This run uses the ASAP7 PDK with modified .lib files. The gates' delay, capacitance and power values were changed, so the results differ from those of the original ASAP7. The other PDK files (.lef, .gds, wire RC) are unchanged.

[src/rtl/seqgen_pkg.sv]
// Shared types and helpers for the serial pattern generator
// and its run-length golden model.
package seqgen_pkg;

   typedef enum logic [1:0] {
      S_IDLE,
      S_SHIFT,
      S_DONE
   } state_e;

   localparam int RUN_N_DEF = 4;

   function automatic int clamp_len(input int len_in, input int data_w);
      return (len_in > data_w) ? data_w : len_in;
   endfunction

endpackage

[src/rtl/serial_pattern_generator_run_length_model.sv]
// Golden run-of-N model: flags every bit that completes a run of
// RUN_N or more equal bits; output is registered with the bit.
module run_length_model
   import seqgen_pkg::*;
#(
   parameter int RUN_N = RUN_N_DEF
) (
   input  logic clk,
   input  logic rst,
   input  logic bit_i,
   input  logic valid_i,
   input  logic clear_i,
   output logic z_o
);

   localparam int RW = $clog2(RUN_N + 1);
   localparam logic [RW-1:0] RUN_MAX = RW'(RUN_N);
   localparam logic [RW-1:0] RUN_ONE = RW'(1);

   logic          prev_q, prev_d;
   logic          hv_q, hv_d;
   logic [RW-1:0] run_q, run_d;
   logic          z_q, z_d;
   logic          same;

   always_comb begin
      prev_d = prev_q;
      hv_d   = hv_q;
      run_d  = run_q;
      z_d    = 1'b0;
      same   = 1'b0;
      if (clear_i) begin
         hv_d  = 1'b0;
         run_d = '0;
      end
      if (valid_i) begin
         // clear and valid together: the accepted bit starts a fresh run
         same = hv_d && (bit_i == prev_q);
         if (!same)
            run_d = RUN_ONE;
         else if (run_q < RUN_MAX)
            run_d = run_q + RUN_ONE;
         else
            run_d = run_q;
         prev_d = bit_i;
         hv_d   = 1'b1;
         z_d    = (run_d >= RUN_MAX);
      end
   end

   always_ff @(posedge clk) begin
      if (rst) begin
         prev_q <= 1'b0;
         hv_q   <= 1'b0;
         run_q  <= '0;
         z_q    <= 1'b0;
      end else begin
         prev_q <= prev_d;
         hv_q   <= hv_d;
         run_q  <= run_d;
         z_q    <= z_d;
      end
   end

   assign z_o = z_q;

endmodule

[src/rtl/serial_pattern_generator.sv]
// MSB-first serial transmitter with repeat passes, programmable
// idle level and an aligned run-of-four expectation output.
module serial_pattern_generator
   import seqgen_pkg::*;
#(
   parameter int DATA_W = 16,
   parameter int LEN_W  = 5,
   parameter int REP_W  = 4,
   parameter int RUN_N  = RUN_N_DEF
) (
   input  logic              clk,
   input  logic              rst,
   input  logic              start,
   input  logic [DATA_W-1:0] data_in,
   input  logic [LEN_W-1:0]  len_in,
   input  logic [REP_W-1:0]  rep_in,
   input  logic              idle_level,
   output logic              x,
   output logic              busy,
   output logic              done,
   output logic              expect_z
);

   localparam logic [LEN_W-1:0] LEN_ONE = LEN_W'(1);
   localparam logic [REP_W-1:0] REP_ONE = REP_W'(1);

   state_e            state_q, state_d;
   logic [DATA_W-1:0] data_q, data_d;
   logic [LEN_W-1:0]  len_q, len_d;
   logic [LEN_W-1:0]  idx_q, idx_d;
   logic [REP_W-1:0]  rep_q, rep_d;
   logic              x_q, x_d;
   logic              busy_q, busy_d;
   logic              done_q, done_d;
   logic              emit_v, emit_clr;
   logic [LEN_W-1:0]  acc_len;

   function automatic logic bit_at(input logic [DATA_W-1:0] d,
                                   input logic [LEN_W-1:0] i);
      logic [DATA_W-1:0] s;
      s = d >> i;
      return s[0];
   endfunction

   always_comb begin
      acc_len  = LEN_W'(clamp_len(int'(len_in), DATA_W));
      state_d  = state_q;
      data_d   = data_q;
      len_d    = len_q;
      idx_d    = idx_q;
      rep_d    = rep_q;
      x_d      = idle_level;
      busy_d   = 1'b0;
      done_d   = 1'b0;
      emit_v   = 1'b0;
      emit_clr = 1'b0;
      unique case (state_q)
         S_IDLE: begin
            if (start) begin
               if (acc_len != '0) begin
                  data_d   = data_in;
                  len_d    = acc_len;
                  rep_d    = rep_in;
                  idx_d    = acc_len - LEN_ONE;
                  x_d      = bit_at(data_in, acc_len - LEN_ONE);
                  busy_d   = 1'b1;
                  emit_v   = 1'b1;
                  emit_clr = 1'b1;
                  state_d  = S_SHIFT;
               end else begin
                  done_d  = 1'b1;
                  state_d = S_DONE;
               end
            end
         end
         S_SHIFT: begin
            busy_d = 1'b1;
            emit_v = 1'b1;
            if (idx_q != '0) begin
               idx_d = idx_q - LEN_ONE;
               x_d   = bit_at(data_q, idx_q - LEN_ONE);
            end else if (rep_q != '0) begin
               // wrap straight into the next pass, no gap cycle
               rep_d = rep_q - REP_ONE;
               idx_d = len_q - LEN_ONE;
               x_d   = bit_at(data_q, len_q - LEN_ONE);
            end else begin
               busy_d  = 1'b0;
               done_d  = 1'b1;
               emit_v  = 1'b0;
               state_d = S_DONE;
            end
         end
         S_DONE: state_d = S_IDLE;
         default: state_d = S_IDLE;
      endcase
   end

   always_ff @(posedge clk) begin
      if (rst) begin
         state_q <= S_IDLE;
         data_q  <= '0;
         len_q   <= '0;
         idx_q   <= '0;
         rep_q   <= '0;
         x_q     <= 1'b0;
         busy_q  <= 1'b0;
         done_q  <= 1'b0;
      end else begin
         state_q <= state_d;
         data_q  <= data_d;
         len_q   <= len_d;
         idx_q   <= idx_d;
         rep_q   <= rep_d;
         x_q     <= x_d;
         busy_q  <= busy_d;
         done_q  <= done_d;
      end
   end

   run_length_model #(
      .RUN_N(RUN_N)
   ) u_rlm (
      .clk    (clk),
      .rst    (rst),
      .bit_i  (x_d),
      .valid_i(emit_v),
      .clear_i(emit_clr),
      .z_o    (expect_z)
   );

   assign x    = x_q;
   assign busy = busy_q;
   assign done = done_q;

endmodule
[config.mk]
export PLATFORM = asap7
export DESIGN_NAME = serial_pattern_generator
export DESIGN_NICKNAME = d
export VERILOG_FILES = /design/src/rtl/seqgen_pkg.sv /design/src/rtl/serial_pattern_generator_run_length_model.sv /design/src/rtl/serial_pattern_generator.sv
export SDC_FILE = /design/constraint.sdc
export NUM_CORES = 1
export LEC_CHECK = 0
export BUFFER_PORTS_ARGS = -buffer_cell BUFx2_ASAP7_75t_R
export CAP_MARGIN = 10
export CELL_PAD_IN_SITES_DETAIL_PLACEMENT = 1
export CELL_PAD_IN_SITES_GLOBAL_PLACEMENT = 1
export CORE_MARGIN = 2
export CORE_UTILIZATION = 51
export CORNER = WC
export DETAILED_ROUTE_END_ITERATION = 10
export GPL_TIMING_DRIVEN = 1
export PLACE_DENSITY_LB_ADDON = 0.15
export SLEW_MARGIN = 20
export SYNTH_ARGS = -nofsm -noshare
export SYNTH_HDL_FRONTEND = slang
export SYNTH_SLANG_ARGS = --single-unit
export WC_NLDM_LIB_FILES = /design/modified/asap7sc7p5t_AO_RVT_SS_nldm_211120.lib /design/modified/asap7sc7p5t_INVBUF_RVT_SS_nldm_220122.lib /design/modified/asap7sc7p5t_OA_RVT_SS_nldm_211120.lib /design/modified/asap7sc7p5t_SIMPLE_RVT_SS_nldm_211120.lib /design/modified/asap7sc7p5t_SEQ_RVT_SS_nldm_220123.lib
[constraint.sdc]
# times in ps, capacitances in fF
create_clock -name clk -period 520 [get_ports clk]
set_clock_uncertainty 5 [all_clocks]
set_input_delay 26 -clock clk [delete_from_list [all_inputs] [get_ports clk]]
set_output_delay 26 -clock clk [all_outputs]
set_load 5 [all_outputs]
[asap7_excerpts/config.mk]
# Excerpt of asap7/config.mk
# The design's config.mk overrides what is set with ?=.
export DONT_USE_CELLS          = *x1p*_ASAP7* *xp*_ASAP7*
export DONT_USE_CELLS          += SDF* ICG*
export PLACE_DENSITY ?= 0.60
export MIN_ROUTING_LAYER       ?= M2
export MIN_CLK_ROUTING_LAYER   ?= M4
export MAX_ROUTING_LAYER       ?= M7
[asap7_excerpts/tech.lef]
# Excerpt of asap7/lef/asap7_tech_1x_201209.lef
LAYER M2
  TYPE ROUTING ;
  DIRECTION HORIZONTAL ;
  WIDTH 0.018 ;
  PITCH 0.045 0.036 ;
END M2
LAYER M3
  TYPE ROUTING ;
  DIRECTION VERTICAL ;
  PITCH 0.036 ;
  WIDTH 0.018 ;
END M3
LAYER M4
  TYPE ROUTING ;
  DIRECTION HORIZONTAL ;
  PITCH 0.048 ;
  WIDTH 0.024 ;
END M4
LAYER M5
  TYPE ROUTING ;
  DIRECTION VERTICAL ;
  PITCH 0.048 ;
  WIDTH 0.024 ;
END M5
LAYER M6
  TYPE ROUTING ;
  DIRECTION HORIZONTAL ;
  PITCH 0.064 ;
  WIDTH 0.032 ;
END M6
LAYER M7
  TYPE ROUTING ;
  DIRECTION VERTICAL ;
  PITCH 0.064 ;
  WIDTH 0.032 ;
  TYPE ROUTING ;
  DIRECTION VERTICAL ;
END M7
# Excerpt of asap7/lef/asap7sc7p5t_28_R_1x_220121a.lef
SITE asap7sc7p5t
  CLASS CORE ;
  SIZE 0.054 BY 0.270 ;
END asap7sc7p5t
[asap7_excerpts/setRC.tcl]
# Excerpt of asap7/setRC.tcl
# Resistance in kohm and capacitance in fF, per um of wire. Final timing uses extracted values instead.
set_layer_rc -layer M2 -resistance 4.62311E-02 -capacitance 1.84542E-01
set_layer_rc -layer M3 -resistance 3.63251E-02 -capacitance 1.53955E-01
set_layer_rc -layer M4 -resistance 2.03083E-02 -capacitance 1.89434E-01
set_layer_rc -layer M5 -resistance 1.93005E-02 -capacitance 1.71593E-01
set_layer_rc -layer M6 -resistance 1.18619E-02 -capacitance 1.76146E-01
set_layer_rc -layer M7 -resistance 1.25311E-02 -capacitance 1.47030E-01
set_wire_rc -signal -resistance 3.23151E-02 -capacitance 1.73323E-01
set_wire_rc -clock -resistance 5.13971E-02 -capacitance 1.44549E-01
[asap7_excerpts/modified/cells.lib]
/* modified .lib (not the original values) */
/* Excerpt of the modified library that the flow read. Cells: for some kinds of gate, the type with
   the most instances after synthesis of the first run. It also covers part of the worst setup path
   after synthesis of the first run. Some of that path's arcs have their delay table, with only the
   index points near the path's slews and loads. Of an arc's conditions, only those that set its
   delay on the path are kept. Further tables are examples, with their first few index points only.
   Units and nominal conditions, the same in each file, are given once. Other cells, attributes and
   tables are omitted. */
/* /design/modified/asap7sc7p5t_AO_RVT_SS_nldm_211120.lib (modified) */
library (asap7sc7p5t_AO_RVT_SS_nldm_211120) {
  delay_model : table_lookup;
  capacitive_load_unit (1,ff);
  leakage_power_unit : "1pW";
  time_unit : "1ps";
  voltage_unit : "1V";
  nom_voltage : 0.63;
  lu_table_template (delay_template_7x7_x1) {
    variable_1 : input_net_transition;
    variable_2 : total_output_net_capacitance;
  }
  cell (AO211x2_ASAP7_75t_R) {
    area : 0.23328;
    pin (Y) {
      direction : output;
      function : "(A1 * A2) + (B) + (C)";
      timing () {
        related_pin : "B";
        timing_sense : positive_unate;
        timing_type : combinational;
        when : "(A1 * !A2 * !C)";
        cell_rise (delay_template_7x7_x1) {
          index_1 ("20, 40");
          index_2 ("1.44, 2.88");
          values ( \
            "27.9907, 32.2974", \
            "33.6703, 37.9603" \
          );
        }
      }
    }
    pin (A1) {
      direction : input;
      capacitance : 1.03756;
      rise_capacitance : 1.02641;
      fall_capacitance : 1.03756;
    }
    pin (A2) {
      direction : input;
      capacitance : 0.976593;
      rise_capacitance : 0.971046;
      fall_capacitance : 0.976593;
    }
    pin (B) {
      direction : input;
      capacitance : 0.944642;
      rise_capacitance : 0.934201;
      fall_capacitance : 0.944642;
    }
    pin (C) {
      direction : input;
      capacitance : 0.993507;
      rise_capacitance : 0.993507;
      fall_capacitance : 0.990964;
    }
  }
  cell (AO21x1_ASAP7_75t_R) {
    area : 0.08748;
    leakage_power () {
      value : 2169.98;
    }
    pin (Y) {
      direction : output;
      function : "(A1 * A2) + (B)";
    }
    pin (A1) {
      direction : input;
      capacitance : 0.632842;
      rise_capacitance : 0.632842;
      fall_capacitance : 0.623684;
    }
    pin (A2) {
      direction : input;
      capacitance : 0.64975;
      rise_capacitance : 0.649457;
      fall_capacitance : 0.64975;
    }
    pin (B) {
      direction : input;
      capacitance : 0.650843;
      rise_capacitance : 0.646169;
      fall_capacitance : 0.650843;
    }
  }
  cell (AO31x2_ASAP7_75t_R) {
    area : 0.23328;
    pin (Y) {
      direction : output;
      function : "(A1 * A2 * A3) + (B)";
      timing () {
        related_pin : "A2";
        timing_sense : positive_unate;
        timing_type : combinational;
        cell_rise (delay_template_7x7_x1) {
          index_1 ("5, 10, 20");
          index_2 ("1.44, 2.88");
          values ( \
            "22.7782, 27.1072", \
            "23.7466, 28.0806", \
            "25.6171, 29.9505" \
          );
        }
      }
    }
    pin (A1) {
      direction : input;
      capacitance : 1.26057;
      rise_capacitance : 1.24996;
      fall_capacitance : 1.26057;
    }
    pin (A2) {
      direction : input;
      capacitance : 1.17122;
      rise_capacitance : 1.17122;
      fall_capacitance : 1.16834;
    }
    pin (A3) {
      direction : input;
      capacitance : 1.15974;
      rise_capacitance : 1.15974;
      fall_capacitance : 1.15406;
    }
    pin (B) {
      direction : input;
      capacitance : 1.05684;
      rise_capacitance : 1.05684;
      fall_capacitance : 1.05632;
    }
  }
}
/* /design/modified/asap7sc7p5t_INVBUF_RVT_SS_nldm_220122.lib (modified) */
library (asap7sc7p5t_INVBUF_RVT_SS_nldm_211120) {
  lu_table_template (delay_template_7x7_x1) {
    variable_1 : input_net_transition;
    variable_2 : total_output_net_capacitance;
  }
  cell (BUFx2_ASAP7_75t_R) {
    area : 0.0729;
    leakage_power () {
      value : 2602.54;
    }
    pin (Y) {
      direction : output;
      function : "A";
    }
    pin (A) {
      direction : input;
      capacitance : 0.44572;
      rise_capacitance : 0.44572;
      fall_capacitance : 0.44561;
    }
  }
  cell (BUFx4f_ASAP7_75t_R) {
    area : 0.11664;
    pin (Y) {
      direction : output;
      function : "A";
      timing () {
        related_pin : "A";
        timing_sense : positive_unate;
        timing_type : combinational;
        cell_fall (delay_template_7x7_x1) {
          index_1 ("10, 20, 40");
          index_2 ("5.76, 11.52");
          values ( \
            "28.4992, 35.3755", \
            "31.6894, 38.5653", \
            "37.8357, 44.7066" \
          );
        }
      }
    }
    pin (A) {
      direction : input;
      capacitance : 0.834779;
      rise_capacitance : 0.834779;
      fall_capacitance : 0.834079;
    }
  }
  cell (INVx1_ASAP7_75t_R) {
    area : 0.04374;
    leakage_power () {
      value : 1081.95;
    }
    pin (Y) {
      direction : output;
      function : "!A";
      timing () {
        related_pin : "A";
        timing_sense : negative_unate;
        timing_type : combinational;
        cell_rise (delay_template_7x7_x1) {
          index_1 ("5, 10, 20");
          index_2 ("2.88, 5.76");
          values ( \
            "20.7745, 36.8135", \
            "22.3513, 38.3675", \
            "25.5046, 41.502" \
          );
        }
      }
    }
    pin (A) {
      direction : input;
      capacitance : 0.520889;
      rise_capacitance : 0.520889;
      fall_capacitance : 0.520301;
    }
  }
}
/* /design/modified/asap7sc7p5t_OA_RVT_SS_nldm_211120.lib (modified) */
library (asap7sc7p5t_OA_RVT_SS_nldm_211120) {
  lu_table_template (delay_template_7x7_x1) {
    variable_1 : input_net_transition;
    variable_2 : total_output_net_capacitance;
  }
  power_lut_template (power_template_7x7_x1) {
    variable_1 : input_transition_time;
    variable_2 : total_output_net_capacitance;
  }
  cell (OA211x2_ASAP7_75t_R) {
    area : 0.11664;
    leakage_power () {
      value : 2783.45;
    }
    pin (Y) {
      direction : output;
      function : "(A1 * B * C) + (A2 * B * C)";
      internal_power () {
        related_pin : "C";
        when : "(!A1 * A2 * B)";
        rise_power (power_template_7x7_x1) {
          index_1 ("5, 10, 20");
          index_2 ("1.44, 2.88");
          values ( \
            "0.129784, 0.133185", \
            "0.129173, 0.132584", \
            "0.128099, 0.131781" \
          );
        }
      }
    }
    pin (A1) {
      direction : input;
      capacitance : 0.493245;
      rise_capacitance : 0.490559;
      fall_capacitance : 0.493245;
    }
    pin (A2) {
      direction : input;
      capacitance : 0.524729;
      rise_capacitance : 0.524729;
      fall_capacitance : 0.524239;
    }
    pin (B) {
      direction : input;
      capacitance : 0.397787;
      rise_capacitance : 0.397787;
      fall_capacitance : 0.392329;
    }
    pin (C) {
      direction : input;
      capacitance : 0.40892;
      rise_capacitance : 0.40892;
      fall_capacitance : 0.401413;
    }
  }
  cell (OA31x2_ASAP7_75t_R) {
    area : 0.2187;
    pin (Y) {
      direction : output;
      function : "(A1 * B1) + (A2 * B1) + (A3 * B1)";
      timing () {
        related_pin : "A2";
        timing_sense : positive_unate;
        timing_type : combinational;
        cell_rise (delay_template_7x7_x1) {
          index_1 ("5, 10, 20, 40");
          index_2 ("1.44, 2.88, 5.76");
          values ( \
            "35.414, 41.3305, 51.3465", \
            "36.7962, 42.6937, 52.7382", \
            "39.7395, 45.6477, 55.6898", \
            "46.3169, 52.2085, 62.1211" \
          );
        }
      }
    }
    pin (A1) {
      direction : input;
      capacitance : 0.895054;
      rise_capacitance : 0.884207;
      fall_capacitance : 0.895054;
    }
    pin (A2) {
      direction : input;
      capacitance : 0.899696;
      rise_capacitance : 0.891363;
      fall_capacitance : 0.899696;
    }
    pin (A3) {
      direction : input;
      capacitance : 1.09446;
      rise_capacitance : 1.09446;
      fall_capacitance : 1.09104;
    }
    pin (B1) {
      direction : input;
      capacitance : 0.508112;
      rise_capacitance : 0.508112;
      fall_capacitance : 0.501898;
    }
  }
}
/* /design/modified/asap7sc7p5t_SIMPLE_RVT_SS_nldm_211120.lib (modified) */
library (asap7sc7p5t_SIMPLE_RVT_SS_nldm_211120) {
  lu_table_template (delay_template_7x7_x1) {
    variable_1 : input_net_transition;
    variable_2 : total_output_net_capacitance;
  }
  power_lut_template (power_template_7x7_x1) {
    variable_1 : input_transition_time;
    variable_2 : total_output_net_capacitance;
  }
  cell (AND2x2_ASAP7_75t_R) {
    area : 0.08748;
    leakage_power () {
      value : 3139.26;
    }
    pin (Y) {
      direction : output;
      function : "(A * B)";
      timing () {
        related_pin : "B";
        timing_sense : positive_unate;
        timing_type : combinational;
        cell_rise (delay_template_7x7_x1) {
          index_1 ("10, 20, 40");
          index_2 ("1.44, 2.88");
          values ( \
            "25.1959, 30.0257", \
            "27.933, 32.7496", \
            "33.2813, 38.0782" \
          );
        }
      }
    }
    pin (A) {
      direction : input;
      capacitance : 0.478821;
      rise_capacitance : 0.478821;
      fall_capacitance : 0.467755;
    }
    pin (B) {
      direction : input;
      capacitance : 0.524715;
      rise_capacitance : 0.52418;
      fall_capacitance : 0.524715;
    }
  }
  cell (NAND2x1_ASAP7_75t_R) {
    area : 0.08748;
    leakage_power () {
      value : 1937.81;
    }
    pin (Y) {
      direction : output;
      function : "(!A) + (!B)";
      timing () {
        related_pin : "A";
        timing_sense : negative_unate;
        timing_type : combinational;
        cell_rise (delay_template_7x7_x1) {
          index_1 ("5, 10, 20");
          index_2 ("0.72, 1.44, 2.88");
          values ( \
            "9.96349, 13.1228, 19.3082", \
            "11.0579, 14.2443, 20.4554", \
            "13.4127, 16.5797, 22.7911" \
          );
        }
      }
      internal_power () {
        related_pin : "B";
        rise_power (power_template_7x7_x1) {
          index_1 ("5, 10, 20");
          index_2 ("0.72, 1.44, 2.88");
          values ( \
            "0.185801, 0.191612, 0.19584", \
            "0.17817, 0.185447, 0.190487", \
            "0.172244, 0.17617, 0.183517" \
          );
        }
      }
    }
    pin (A) {
      direction : input;
      capacitance : 0.82316;
      rise_capacitance : 0.82316;
      fall_capacitance : 0.794254;
    }
    pin (B) {
      direction : input;
      capacitance : 0.822755;
      rise_capacitance : 0.822673;
      fall_capacitance : 0.822755;
    }
  }
  cell (NOR2x1_ASAP7_75t_R) {
    area : 0.08748;
    leakage_power () {
      value : 3394.85;
    }
    pin (Y) {
      direction : output;
      function : "(!A * !B)";
      timing () {
        related_pin : "A";
        timing_sense : negative_unate;
        timing_type : combinational;
        cell_rise (delay_template_7x7_x1) {
          index_1 ("5, 10, 20");
          index_2 ("0.72, 1.44");
          values ( \
            "11.1558, 14.8758", \
            "12.4614, 16.2091", \
            "14.7218, 18.4974" \
          );
        }
      }
    }
    pin (A) {
      direction : input;
      capacitance : 0.789772;
      rise_capacitance : 0.766997;
      fall_capacitance : 0.789772;
    }
    pin (B) {
      direction : input;
      capacitance : 0.802749;
      rise_capacitance : 0.802749;
      fall_capacitance : 0.801302;
    }
  }
  cell (OR3x1_ASAP7_75t_R) {
    area : 0.08748;
    leakage_power () {
      value : 3004.35;
    }
    pin (Y) {
      direction : output;
      function : "(A) + (B) + (C)";
      timing () {
        related_pin : "A";
        timing_sense : positive_unate;
        timing_type : combinational;
        cell_rise (delay_template_7x7_x1) {
          index_1 ("5, 10");
          index_2 ("0.72, 1.44, 2.88");
          values ( \
            "9.81791, 12.3051, 17.0712", \
            "10.708, 13.2074, 17.9959" \
          );
        }
      }
    }
    pin (A) {
      direction : input;
      capacitance : 0.609589;
      rise_capacitance : 0.609589;
      fall_capacitance : 0.608767;
    }
    pin (B) {
      direction : input;
      capacitance : 0.567102;
      rise_capacitance : 0.559783;
      fall_capacitance : 0.567102;
    }
    pin (C) {
      direction : input;
      capacitance : 0.567681;
      rise_capacitance : 0.557764;
      fall_capacitance : 0.567681;
    }
  }
  cell (XNOR2x2_ASAP7_75t_R) {
    area : 0.16038;
    leakage_power () {
      value : 4887.14;
    }
    pin (Y) {
      direction : output;
      function : "(A * B) + (!A * !B)";
      timing () {
        related_pin : "A";
        timing_sense : positive_unate;
        timing_type : combinational;
        when : "B";
        cell_rise (delay_template_7x7_x1) {
          index_1 ("5, 10, 20");
          index_2 ("1.44, 2.88, 5.76");
          values ( \
            "16.4352, 19.4683, 24.709", \
            "17.1173, 20.1515, 25.3927", \
            "18.4616, 21.4902, 26.7331" \
          );
        }
      }
    }
    pin (A) {
      direction : input;
      capacitance : 1.12774;
      rise_capacitance : 1.12672;
      fall_capacitance : 1.12774;
    }
    pin (B) {
      direction : input;
      capacitance : 1.07349;
      rise_capacitance : 1.07349;
      fall_capacitance : 0.96706;
    }
  }
}
/* /design/modified/asap7sc7p5t_SEQ_RVT_SS_nldm_220123.lib (modified) */
library (asap7sc7p5t_SEQ_RVT_SS_nldm_220123) {
  lu_table_template (delay_template_7x7) {
    variable_1 : input_net_transition;
    variable_2 : total_output_net_capacitance;
  }
  power_lut_template (passive_power_template_7x1) {
    variable_1 : input_transition_time;
  }
  cell (DFFHQNx1_ASAP7_75t_R) {
    area : 0.2916;
    leakage_power () {
      value : 4313.09;
    }
    pin (QN) {
      direction : output;
      function : "IQN";
      timing () {
        related_pin : "CLK";
        timing_sense : non_unate;
        timing_type : rising_edge;
        cell_fall (delay_template_7x7) {
          index_1 ("5, 10, 20");
          index_2 ("0.72, 1.44");
          values ( \
            "37.2294, 41.7158", \
            "38.2083, 42.6925", \
            "40.1625, 44.6466" \
          );
        }
      }
    }
    pin (CLK) {
      direction : input;
      capacitance : 0.379642;
      rise_capacitance : 0.379582;
      fall_capacitance : 0.379642;
      internal_power () {
        when : "(!D * !QN)";
        fall_power (passive_power_template_7x1) {
          index_1 ("5, 10, 20");
          values ( \
            "0.67244, 0.669307, 0.663202" \
          );
        }
      }
    }
    pin (D) {
      direction : input;
      capacitance : 0.446017;
      rise_capacitance : 0.446017;
      fall_capacitance : 0.440858;
    }
    ff (IQN,IQNN) {
      clocked_on : "CLK";
      next_state : "!D";
    }
  }
}
Results with the modified .lib:
---- Cells and area after synthesis of the first run, for the excerpt's cell types ----
cells by type
  cell              number  total area (um2)
  DFFHQNx1          41      11.956
  INVx1             36      1.575
  NAND2x1           28      2.449
  AND2x2            27      2.362
  OA211x2           25      2.916
  AO21x1            17      1.487
  BUFx2             15      1.094
  OR3x1             14      1.225
  NOR2x1            11      0.962
  XNOR2x2           8       1.283
  OA31x2            3       0.656
  BUFx4f            3       0.350
  AO211x2           2       0.467
  AO31x2            2       0.467
  other types (26)  113     13.064
  all cells         345     42.311

---- Worst setup path after synthesis of the first run, arc by arc ----
Ideal clock, no wire load.
launch
  path type ............................... flip-flop to flip-flop
  launch clock arrival .................... 0.0 ps
arcs
  cell      timing arc  transitions   slew at the input (ps)  load capacitance (fF)  arc delay (ps)
  DFFHQNx1  CLK to QN   rise to fall  0.0                     0.83                   37.0
  BUFx4f    A to Y      fall to fall  17.3                    5.84                   30.9
  INVx1     A to Y      fall to rise  19.2                    3.36                   27.9
  AND4x1    B to Y      rise to rise  45.0                    0.93                   44.5
  AO211x2   B to Y      rise to rise  22.4                    0.89                   27.0
  OA31x2    A2 to Y     rise to rise  12.9                    1.35                   37.3
  AND2x2    B to Y      rise to rise  19.7                    1.17                   27.0
  AO31x2    A2 to Y     rise to rise  14.2                    1.09                   23.5
  AND4x1    B to Y      rise to rise  13.7                    0.55                   35.4
  OA21x2    A1 to Y     rise to rise  17.6                    0.45                   28.9
end of the path
  arrival ................................. 319.3 ps
  required time ........................... 499.9 ps
  slack ................................... 180.6 ps

Results with the modified .lib:
==> results of run 1 <==
==> per-layer routing <==
layer,vias to the layer above,GRT usage
M7,-,0
M6,0,0
M5,0,0.0179
M4,25,0.0198
M3,163,0.136
M2,1799,0.172
M1,1281,-
==> layout make-up <==
type,count,share of cell area
multi-input combinational,240,0.574
clock inverter,3,0.00446
clock buffer,5,0.00796
timing repair buffer,46,0.0738
sequential,41,0.261
inverter,38,0.0372
tap,66,0.0420
==> path summary, 6_finish.rpt <==
check,depth (start not counted),start,slack [ps],endpoint
hold reg to reg,1,u_rlm.hv_q,42,u_rlm.hv_q
setup / recovery,8,idx_q[1],124,u_rlm.run_q[1]
setup reg to reg,8,idx_q[1],124,u_rlm.run_q[1]
hold / removal,3,rst,5,u_rlm.hv_q
==> cells by family after synthesis <==
logic type	after synthesis
AOI/OAI and AO/OA	93
xor gates and xnor gates	10
buffers and inverters	64
DFF	41
and+or+nand+nor	137
==> placed cells by master, fill, tap and decap left out, types with 5 or more instances in the layout <==
| cell | Yosys | layout |
|---|---|---|
| INVx1 | 36 | 36 |
| OA21x2 | 14 | 14 |
| AOI21x1 | 8 | 8 |
| XNOR2x2 | 8 | 8 |
| NAND2x1 | 28 | 28 |
| AND2x2 | 27 | 27 |
| OAI21x1 | 6 | 6 |
| AO21x1 | 17 | 17 |
| AND4x1 | 19 | 19 |
| BUFx2 | 15 | 49 |
| NOR2x1 | 11 | 11 |
| OA211x2 | 25 | 25 |
| OR3x1 | 14 | 14 |
| AND3x1 | 16 | 16 |
| AO221x1 | 6 | 6 |
| OR5x1 | 5 | 5 |
| DFFHQNx1 | 41 | 41 |
==> critical path: stages, from the launching register on <==
cell and delay, ps:
DFFHQNx1 87, INVx1 51, AND4x1 49, AO211x2 29
OA31x2 40, AND2x2 29, AO31x2 25, AND4x1 39
OA21x2 31
==> state kept, by name (all words and copies together), names as in the netlist <==
signal,flops
busy,1
u_rlm.prev_q,1
len_q,5
idx_q,5
done,1
state_q,2
x,1
u_rlm.hv_q,1
u_rlm.run_q,3
data_q,16
u_rlm.z_o,1
rep_q,4
==> through the flow <==
step	cell area [µm²]	power, mW	setup slack (ps)	util	hold WS (ps)
global placement	44.4	0.249	137	0.552	40.2
finish	45.8	0.280	124	0.570	4.78
floorplan	42.3	0.239	181	-	38.7
CTS	45.0	0.279	124	0.560	1.31
detailed placement	44.4	0.250	129	0.552	41.5
global route	45.8	0.288	112	0.570	0.631
==> power by group through the flow <==
stage / combinational [mW] / sequential (mW) / clock, mW
2_1_floorplan: 0.0976 / 0.141 / 0
3_3_place_gp: 0.0998 / 0.149 / 0
3_5_place_dp: 0.101 / 0.149 / 0
4_1_cts: 0.101 / 0.145 / 0.0331
5_1_grt: 0.107 / 0.146 / 0.0354
6_report: 0.102 / 0.145 / 0.0329
==> flow_summary_export.csv, run 1 <==
group,metric,value,unit
layout,multi_input_area,26.3,µm²
worst_setup_path,critPathKind,"flop to flop",
pwr,p_int,0.189,mW
clocking,cts-resized-gates,0,
logic_synthesis,synth-compound-area-share,0.271,
detailed_routing,ant_nets,0,
detailed_routing,routedLengthm2,417,µm
place,place_congestion,0.570,
pwr,p_sw,0.0902,mW
layout,fillers,635,
clocking,clk_latency,71,ps
clocking,cts_sinks,41,
grt,overflow,0,
layout,diodes,0,
layout,drive_gt1_frac,0.399,
logic_synthesis,synth_ff_type,"DFFHQNx1",
run,cap_violations,0,
place,place_hpwl,779,µm
place,place_inst,419,
logic_synthesis,synth.largest_area_cell,"DFFHQNx1",
grt,grt_pass1_wl,1.56,mm
sta,fmaxAchievable,2520,MHz
detailed_routing,drc_errors,0,
detailed_routing,highest_layer,"M5",
clocking,cts_root_buf,"BUFx2",
pwr,p_sw_frac,0.322,
worst_setup_path,worstPathRequired,573,ps
layout,layout.cells.non_filler,439,
detailed_routing,wl_per_cell,2.31,µm
logic_synthesis,ys_ff_latch,41,
logic_synthesis,synth_cells,345,
pwr,clockPowerShare,0.118,
sta,hold_violations,0,
logic_synthesis,synthSimpleGateAreaFrac,0.312,
sta,tightest_slew,166,ps
logic_synthesis,synth_comb_area_leader,"simple AND/OR/NAND/NOR gates",
logic_synthesis,async_flop_share,0,
die,rows,33,
logic_synthesis,syn_area,42.3,µm²
logic_synthesis,synth_warnings,1,
sta,finalSetupViolCount,0,
pwr,powerDensity,6110,mW/mm²
pwr,pwr-share-comb,0.365,
pwr,p_leak,737,nW
pwr,vdd_drop_max,0.00148,V
detailed_routing,wl,1.01,mm
die,core,80.4,µm²
logic_synthesis,synth_common_cells,"DFFHQNx1, INVx1, NAND2x1",
sta,maxSlewViolCount,0,
sta,min_period_over_period,0.762,
clocking,clk_pin_slew,52,ps
die,die_h,13.1,µm
place,port_buffers,32,
detailed_routing,viasPerCell,7.44,
sta,fin_tns_setup,0,ps
clocking,cts_made_buffers,5,
detailed_routing,drtPass1Iterations,3,
hold_path,hold_class,"primary input to flop",
logic_synthesis,synth_cell_type_count,40,
die,die_w,13.1,µm
grt,grt_pass1_vias,3050,
layout,area.growth.synth_to_final,8.27,%
clocking,postCtsSetupBuffers,0,
die,io_pins,33,
clocking,cts_hold_buf,1,
clocking,tritoncts,"done",
pwr,pwr-share-seq,0.517,
logic_synthesis,syn_nets,374,
logic_synthesis,synth_top_area_share,0.283,
logic_synthesis,synth.most_common_cell,"DFFHQNx1",
layout,nets,401,
sta,slew_headroom,0.482,
worst_setup_path,cp-start-kind,"flop",
grt,track_usage,0.0712,
logic_synthesis,synth_fa_ha_area_frac,0,
logic_synthesis,avgSynthCellArea,0.123,µm²
worst_setup_path,path_max_fanout,17,
sta,rsz0062_at_grt,"no",
layout,seqCellArea,12.0,µm²
detailed_routing,dr_wl_m4,92,µm
logic_synthesis,ys_seq_area_frac,0.283,
logic_synthesis,synth_area_leaders,"DFFHQNx1, OA211x2, NAND2x1",
status,outcome,"finished, final reports clean",
detailed_routing,dr_wl_m3,473,µm
detailed_routing,routed-via-count,3268,
die,design.die.area,172,µm²
clocking,clock_tree.buffer_depth,2,
detailed_routing,drt-initial-drc-count,113,
worst_setup_path,arrival,449,ps
die,initial_core_util,0.527,
logic_synthesis,synth-xor-area-share,0.0379,
worst_setup_path,worstSetupEndpointType,"flop",
sta,fin_crit,396,ps
grt,grt_max_degree,35,
clocking,htree_levels,2,
No activity file was read; power rests on OpenSTA's default activity.
==> inputs of run 2 (changes only) <==
--- a/config.mk
+++ b/config.mk
@@ -10,7 +10,7 @@
 export CELL_PAD_IN_SITES_DETAIL_PLACEMENT = 1
 export CELL_PAD_IN_SITES_GLOBAL_PLACEMENT = 1
 export CORE_MARGIN = 2
-export CORE_UTILIZATION = 51
+export CORE_UTILIZATION = 42
 export CORNER = WC
 export DETAILED_ROUTE_END_ITERATION = 10
 export GPL_TIMING_DRIVEN = 1
==> constraint.sdc (replaced) <==
# times in ps, capacitances in fF
create_clock -name clk -period 350 [get_ports clk]
set_clock_uncertainty 5 [all_clocks]
set_input_delay 17.5 -clock clk [delete_from_list [all_inputs] [get_ports clk]]
set_output_delay 17.5 -clock clk [all_outputs]
set_load 5 [all_outputs]
Results with the modified .lib:
==> run 2 against run 1 <==
Compared with the run above: count of clock-buffer cells in the layout is the same; design area grew 11%; sequential power grew 43%; utilization shrank 4.6 points; clock power grew 54%; largest cell class unchanged; largest power group unchanged.
==> flow_summary_export.csv, run 2 (synthesized netlist as in run 1, its figures left out) <==
group,metric,value,unit
status,outcome,"finished, final reports clean",
detailed_routing,wl,1.07,mm
worst_setup_path,path_max_fanout,7,
place,place_hpwl,850,µm
detailed_routing,ant_nets,0,
worst_setup_path,r2r_start,"len_q[1]",
detailed_routing,viasPerCell,6.93,
worst_setup_path,critPathKind,"flop to flop",
worst_setup_path,worstSetupEndpointType,"flop",
layout,drive_gt1_frac,0.470,
worst_setup_path,arrival,402,ps
grt,grt_pass1_vias,3275,
pwr,total_power,0.446,mW
detailed_routing,routed-via-count,3418,
sta,hold_violations,0,
place,place_congestion,0.587,
clocking,cts_sinks,41,
hold_path,hold_start,"rep_in[3]",
place,postPlaceCellArea,47.6,µm²
grt,grt_max_degree,26,
detailed_routing,drtPass1Iterations,2,
sta,fmaxAchievable,2860,MHz
sta,slew_headroom,0.672,
layout,multi_input_area,26.4,µm²
layout,seqCellArea,12.0,µm²
detailed_routing,wl_per_cell,2.18,µm
worst_setup_path,cp-start-kind,"flop",
hold_path,hold-path-cell-count,5,
layout,diodes,0,
worst_setup_path,r2r_setup_slack,0.4,ps
layout,final_common_cell,"BUFx2",
detailed_routing,drc_errors,0,
sta,fin_tns_setup,0,ps
clocking,cts_made_buffers,5,
die,initial_core_util,0.438,
die,design.die.area,197,µm²
detailed_routing,drt-initial-drc-count,83,
place,place_inst,457,
clocking,tritoncts,"done",
grt,track_usage,0.0665,
sta,finalSetupViolCount,0,
layout,top_regs,"data_q: 16 flops, idx_q: 5 flops, len_q: 5 flops",
layout,area.growth.synth_to_final,19.7,%
grt,overflow,0,
pwr,p_leak,865,nW
die,io_pins,33,
worst_setup_path,reg2reg_depth,9,
pwr,powerDensity,8800,mW/mm²
clocking,clk_pin_slew,56,ps
die,die_h,14.0,µm
layout,nets,449,
sta,fin_crit,350,ps
die,core,96.6,µm²
worst_setup_path,worstPathRequired,403,ps
clocking,htree_levels,2,
layout,layout.cells.non_filler,493,
sta,rsz0062_at_grt,"yes",
pwr,vdd_drop_max,0.00308,V
clocking,clock_tree.buffer_depth,2,
layout,layout_common_cells,"BUFx2, DFFHQNx1, INVx1, BUFx3, NAND2x1",
die,rows,36,
layout,largest_register_ffs,16,
hold_path,min_to,"rep_q[3]",
layout,regMostFlops,"data_q",
layout,fillers,710,
place,port_buffers,32,
sta,tightest_slew,105,ps
layout,fin_area,50.7,µm²
grt,grt_pass1_wl,1.70,mm
sta,maxSlewViolCount,0,
run,cap_violations,0,
sta,min_period_over_period,0.999,
worst_setup_path,r2r-end,"u_rlm.run_q[0]",
clocking,clk_latency,71,ps
clocking,cts_root_buf,"BUFx2",
hold_path,hold_class,"primary input to flop",
die,die_w,14.0,µm
run 2: how the worst max path moves through the flow:
stage          startpoint             end  depth (start not counted)  slack (ps)
6_report         len_q[1]  u_rlm.run_q[0]                          9         0.4
5_1_grt          len_q[1]  u_rlm.run_q[0]                          9          -9
4_1_cts          len_q[1]       u_rlm.z_o                          9           1
3_5_place_dp     len_q[1]       u_rlm.z_o                          8          -5
3_3_place_gp     len_q[1]       u_rlm.z_o                          8          -2
2_1_floorplan    idx_q[1]  u_rlm.run_q[1]                          9          11
run 2: final cells by class:
class,count,area share
Multi-Input combinational cell,240,0.522
Sequential cell,41,0.236
Timing Repair Buffer,94,0.155
Tap cell,72,0.0415
Inverter,38,0.0340
Clock buffer,5,0.00720
Clock inverter,3,0.00489
run 2: through the flow:
step / util / setup slack [ps] / hold slack (ps)
2_1_floorplan: - / 10.6 / 38.7
3_3_place_gp: 0.493 / -2.23 / 40.3
3_5_place_dp: 0.493 / -5.03 / 40.5
4_1_cts: 0.517 / 0.990 / 1.39
5_1_grt: 0.524 / -8.76 / 1.92
6_report: 0.524 / 0.376 / 3.98
run 2: report_power, final:
| part | internal [mW] | leakage [nW] | switching (mW) |
|---|---|---|---|
| Combinational | 0.0957 | 698 | 0.0902 |
| Sequential | 0.193 | 155 | 0.0149 |
| Clock | 0.0150 | 12.5 | 0.0357 |
run 2: per-layer routing:
metal	wire length, µm	up-vias	global-route usage
M1	-	1377	-
M2	434	1903	0.147
M3	540	128	0.138
M4	81	10	0.0217
M5	16	0	0.0134
M6	0	0	0
M7	0	-	0
run 2: timing repair:
item                                   4_1_cts  5_1_grt
hold buffers                                20        1
gates resized for setup                      2        5
endpoints found under the hold margin       23        1
pin swaps                                    0        9
setup endpoints to repair                    3        5
setup buffers                                3        4
run 2: worst max-delay path: stages (launching register included):
cell and delay [ps]:
DFFHQNx1 66, BUFx3 31, AND4x1 41, XNOR2x2 30, OR4x1 30, OR4x1 35
OA21x2 29, AO31x2 23, AND3x4 31, AOI221x1 15
==> inputs of run 3 (changes only) <==
--- a/config.mk
+++ b/config.mk
@@ -7,10 +7,8 @@
 export LEC_CHECK = 0
 export BUFFER_PORTS_ARGS = -buffer_cell BUFx2_ASAP7_75t_R
 export CAP_MARGIN = 10
-export CELL_PAD_IN_SITES_DETAIL_PLACEMENT = 1
-export CELL_PAD_IN_SITES_GLOBAL_PLACEMENT = 1
 export CORE_MARGIN = 2
-export CORE_UTILIZATION = 42
+export CORE_UTILIZATION = 54
 export CORNER = WC
 export DETAILED_ROUTE_END_ITERATION = 10
 export GPL_TIMING_DRIVEN = 1
Results with the modified .lib:
==> run 3 against run 2 <==
Compared with the run above: global-route usage grew 0.054 points; setup slack improved by 5.2 ps; count of clock-buffer cells in the layout unchanged; hold slack gained 1.8 ps; largest power group unchanged; design area down 0.86%; non-clock buffer count down 2; fmax is 1.5% higher; highest routed layer unchanged; cell count shrank 2.2%; utilization is 14 points higher; critical path depth stayed put; combinational power about the same.
==> flow_summary_export.csv, run 3 (synthesized netlist as in run 1, its figures left out) <==
group,metric,value,unit
grt,track_usage,0.0671,
place,port_buffers,32,
detailed_routing,viasPerCell,7.01,
clocking,htree_levels,2,
worst_setup_path,worstSetupEndpointType,"flop",
worst_setup_path,arrival,395,ps
die,initial_core_util,0.560,
sta,fin_crit,344,ps
worst_setup_path,path_max_fanout,7,
detailed_routing,routed-via-count,3377,
layout,drive_gt1_frac,0.471,
pwr,pwr-share-seq,0.479,
grt,overflow,0,
clocking,clk_latency,68,ps
pwr,vdd_drop_max,0.00218,V
pwr,p_int,0.303,mW
clocking,tritoncts,"done",
pwr,powerDensity,8740,mW/mm²
worst_setup_path,r2r_start,"idx_q[0]",
clocking,cts_made_buffers,5,
sta,fmaxAchievable,2900,MHz
pwr,clockPowerShare,0.100,
grt,grt_max_degree,36,
layout,regMostFlops,"data_q",
detailed_routing,ant_nets,0,
worst_setup_path,cp-start-kind,"flop",
pwr,p_leak,861,nW
sta,finalSetupViolCount,0,
sta,tightest_slew,79.8,ps
die,core,75.6,µm²
layout,area.growth.synth_to_final,18.7,%
sta,maxSlewViolCount,0,
die,die_w,12.9,µm
layout,layout_common_cells,"BUFx2, DFFHQNx1, INVx1, BUFx3, NAND2x1",
clocking,cts_sinks,41,
layout,diodes,0,
detailed_routing,drc_errors,0,
pwr,p_sw_frac,0.307,
layout,final_common_cell,"BUFx2",
clocking,cts_root_buf,"BUFx2",
sta,hold_violations,0,
clocking,clk_pin_slew,47,ps
hold_path,hold_class,"primary input to flop",
place,postPlaceCellArea,47.1,µm²
grt,grt_pass1_wl,1.46,mm
detailed_routing,wl,950,µm
layout,fin_area,50.2,µm²
worst_setup_path,worstPathRequired,401,ps
place,place_hpwl,742,µm
clocking,clock_tree.buffer_depth,2,
die,design.die.area,165,µm²
sta,min_period_over_period,0.984,
grt,grt_pass1_vias,3079,
status,outcome,"finished, final reports clean",
sta,slew_headroom,0.751,
worst_setup_path,startpoint,"idx_q[0]",
layout,multi_input_area,26.4,µm²
detailed_routing,drtPass1Iterations,4,
pwr,p_sw,0.135,mW
sta,fin_tns_setup,0,ps
hold_path,hold_start,"start",
sta,hold_ws,5.83,ps
layout,top_regs,"data_q: 16 flops, idx_q: 5 flops, len_q: 5 flops",
layout,fillers,420,
layout,seqCellArea,12.0,µm²
die,rows,32,
detailed_routing,drt-initial-drc-count,99,
pwr,pwr-share-comb,0.422,
place,place_congestion,0.581,
pwr,total_power,0.439,mW
worst_setup_path,critPathKind,"flop to flop",
layout,nets,447,
die,io_pins,33,
run,cap_violations,0,
detailed_routing,wl_per_cell,1.97,µm
layout,largest_register_ffs,16,
die,die_h,12.9,µm
[run 3: changes by cell type in the layout (fill, tap and decap cells not counted), sizes merged]
| cell | previous run | this run |
|---|---|---|
| BUF | 99 | 97 |
| INV | 41 | 40 |
[run 3: power groups by stage]
| stage | clock network, mW | logic [mW] | registers, mW |
|---|---|---|---|
| floorplan | 0 | 0.145 | 0.209 |
| global placement | 0 | 0.170 | 0.216 |
| detailed placement | 0 | 0.171 | 0.216 |
| CTS | 0.0443 | 0.177 | 0.209 |
| global route | 0.0469 | 0.193 | 0.211 |
| finish | 0.0437 | 0.185 | 0.210 |
[run 3: final timing paths]
| check | slack [ps] | cells after the start | to |
|---|---|---|---|
| max | 6 | 9 | u_rlm.run_q[1] |
| max reg2reg | 6 | 9 | u_rlm.run_q[1] |
| min | 6 | 4 | done |
| min reg2reg | 40 | 1 | u_rlm.hv_q |
[run 3: final cells by class]
cell class / instances / share of cell area
timing repair buffer: 92 / 0.154
clock inverter: 2 / 0.00261
multi-input combinational: 240 / 0.526
tap: 64 / 0.0372
clock buffer: 5 / 0.00726
inverter: 38 / 0.0346
sequential: 41 / 0.238
[run 3: repair_timing]
action                                 CTS  global route
endpoints found under the hold margin   21             1
pin swaps                                0             8
gates resized for setup                  2             8
setup buffers                            3             5
cloned                                   0             1
setup endpoints to repair                3             4
hold buffers                            18             1
[run 3: per-stage QoR]
step,std cells,setup slack (ps),util
floorplan,345,10.6,-
global placement,447,2.13,0.623
detailed placement,447,-0.798,0.623
CTS,475,0.0602,0.652
global route,482,-0.645,0.664
finish,482,5.60,0.664
[run 3: worst max-delay path, stage by stage, from the launching register on]
cell,delay (ps)
DFFHQNx1,65
BUFx6f,33
INVx1,16
AND2x2,27
AO211x2,29
OA31x2,40
AND2x4,26
AO31x2,25
AND4x1,37
OA21x2,29
[run 3: per-layer routing]
metal / vias up / global-route usage / routed length (µm)
M7: - / 0 / 0
M1: 1372 / - / -
M4: 24 / 0.0250 / 91
M6: 0 / 0 / 0
M5: 0 / 0.0180 / 24
M3: 178 / 0.140 / 480
M2: 1803 / 0.141 / 353
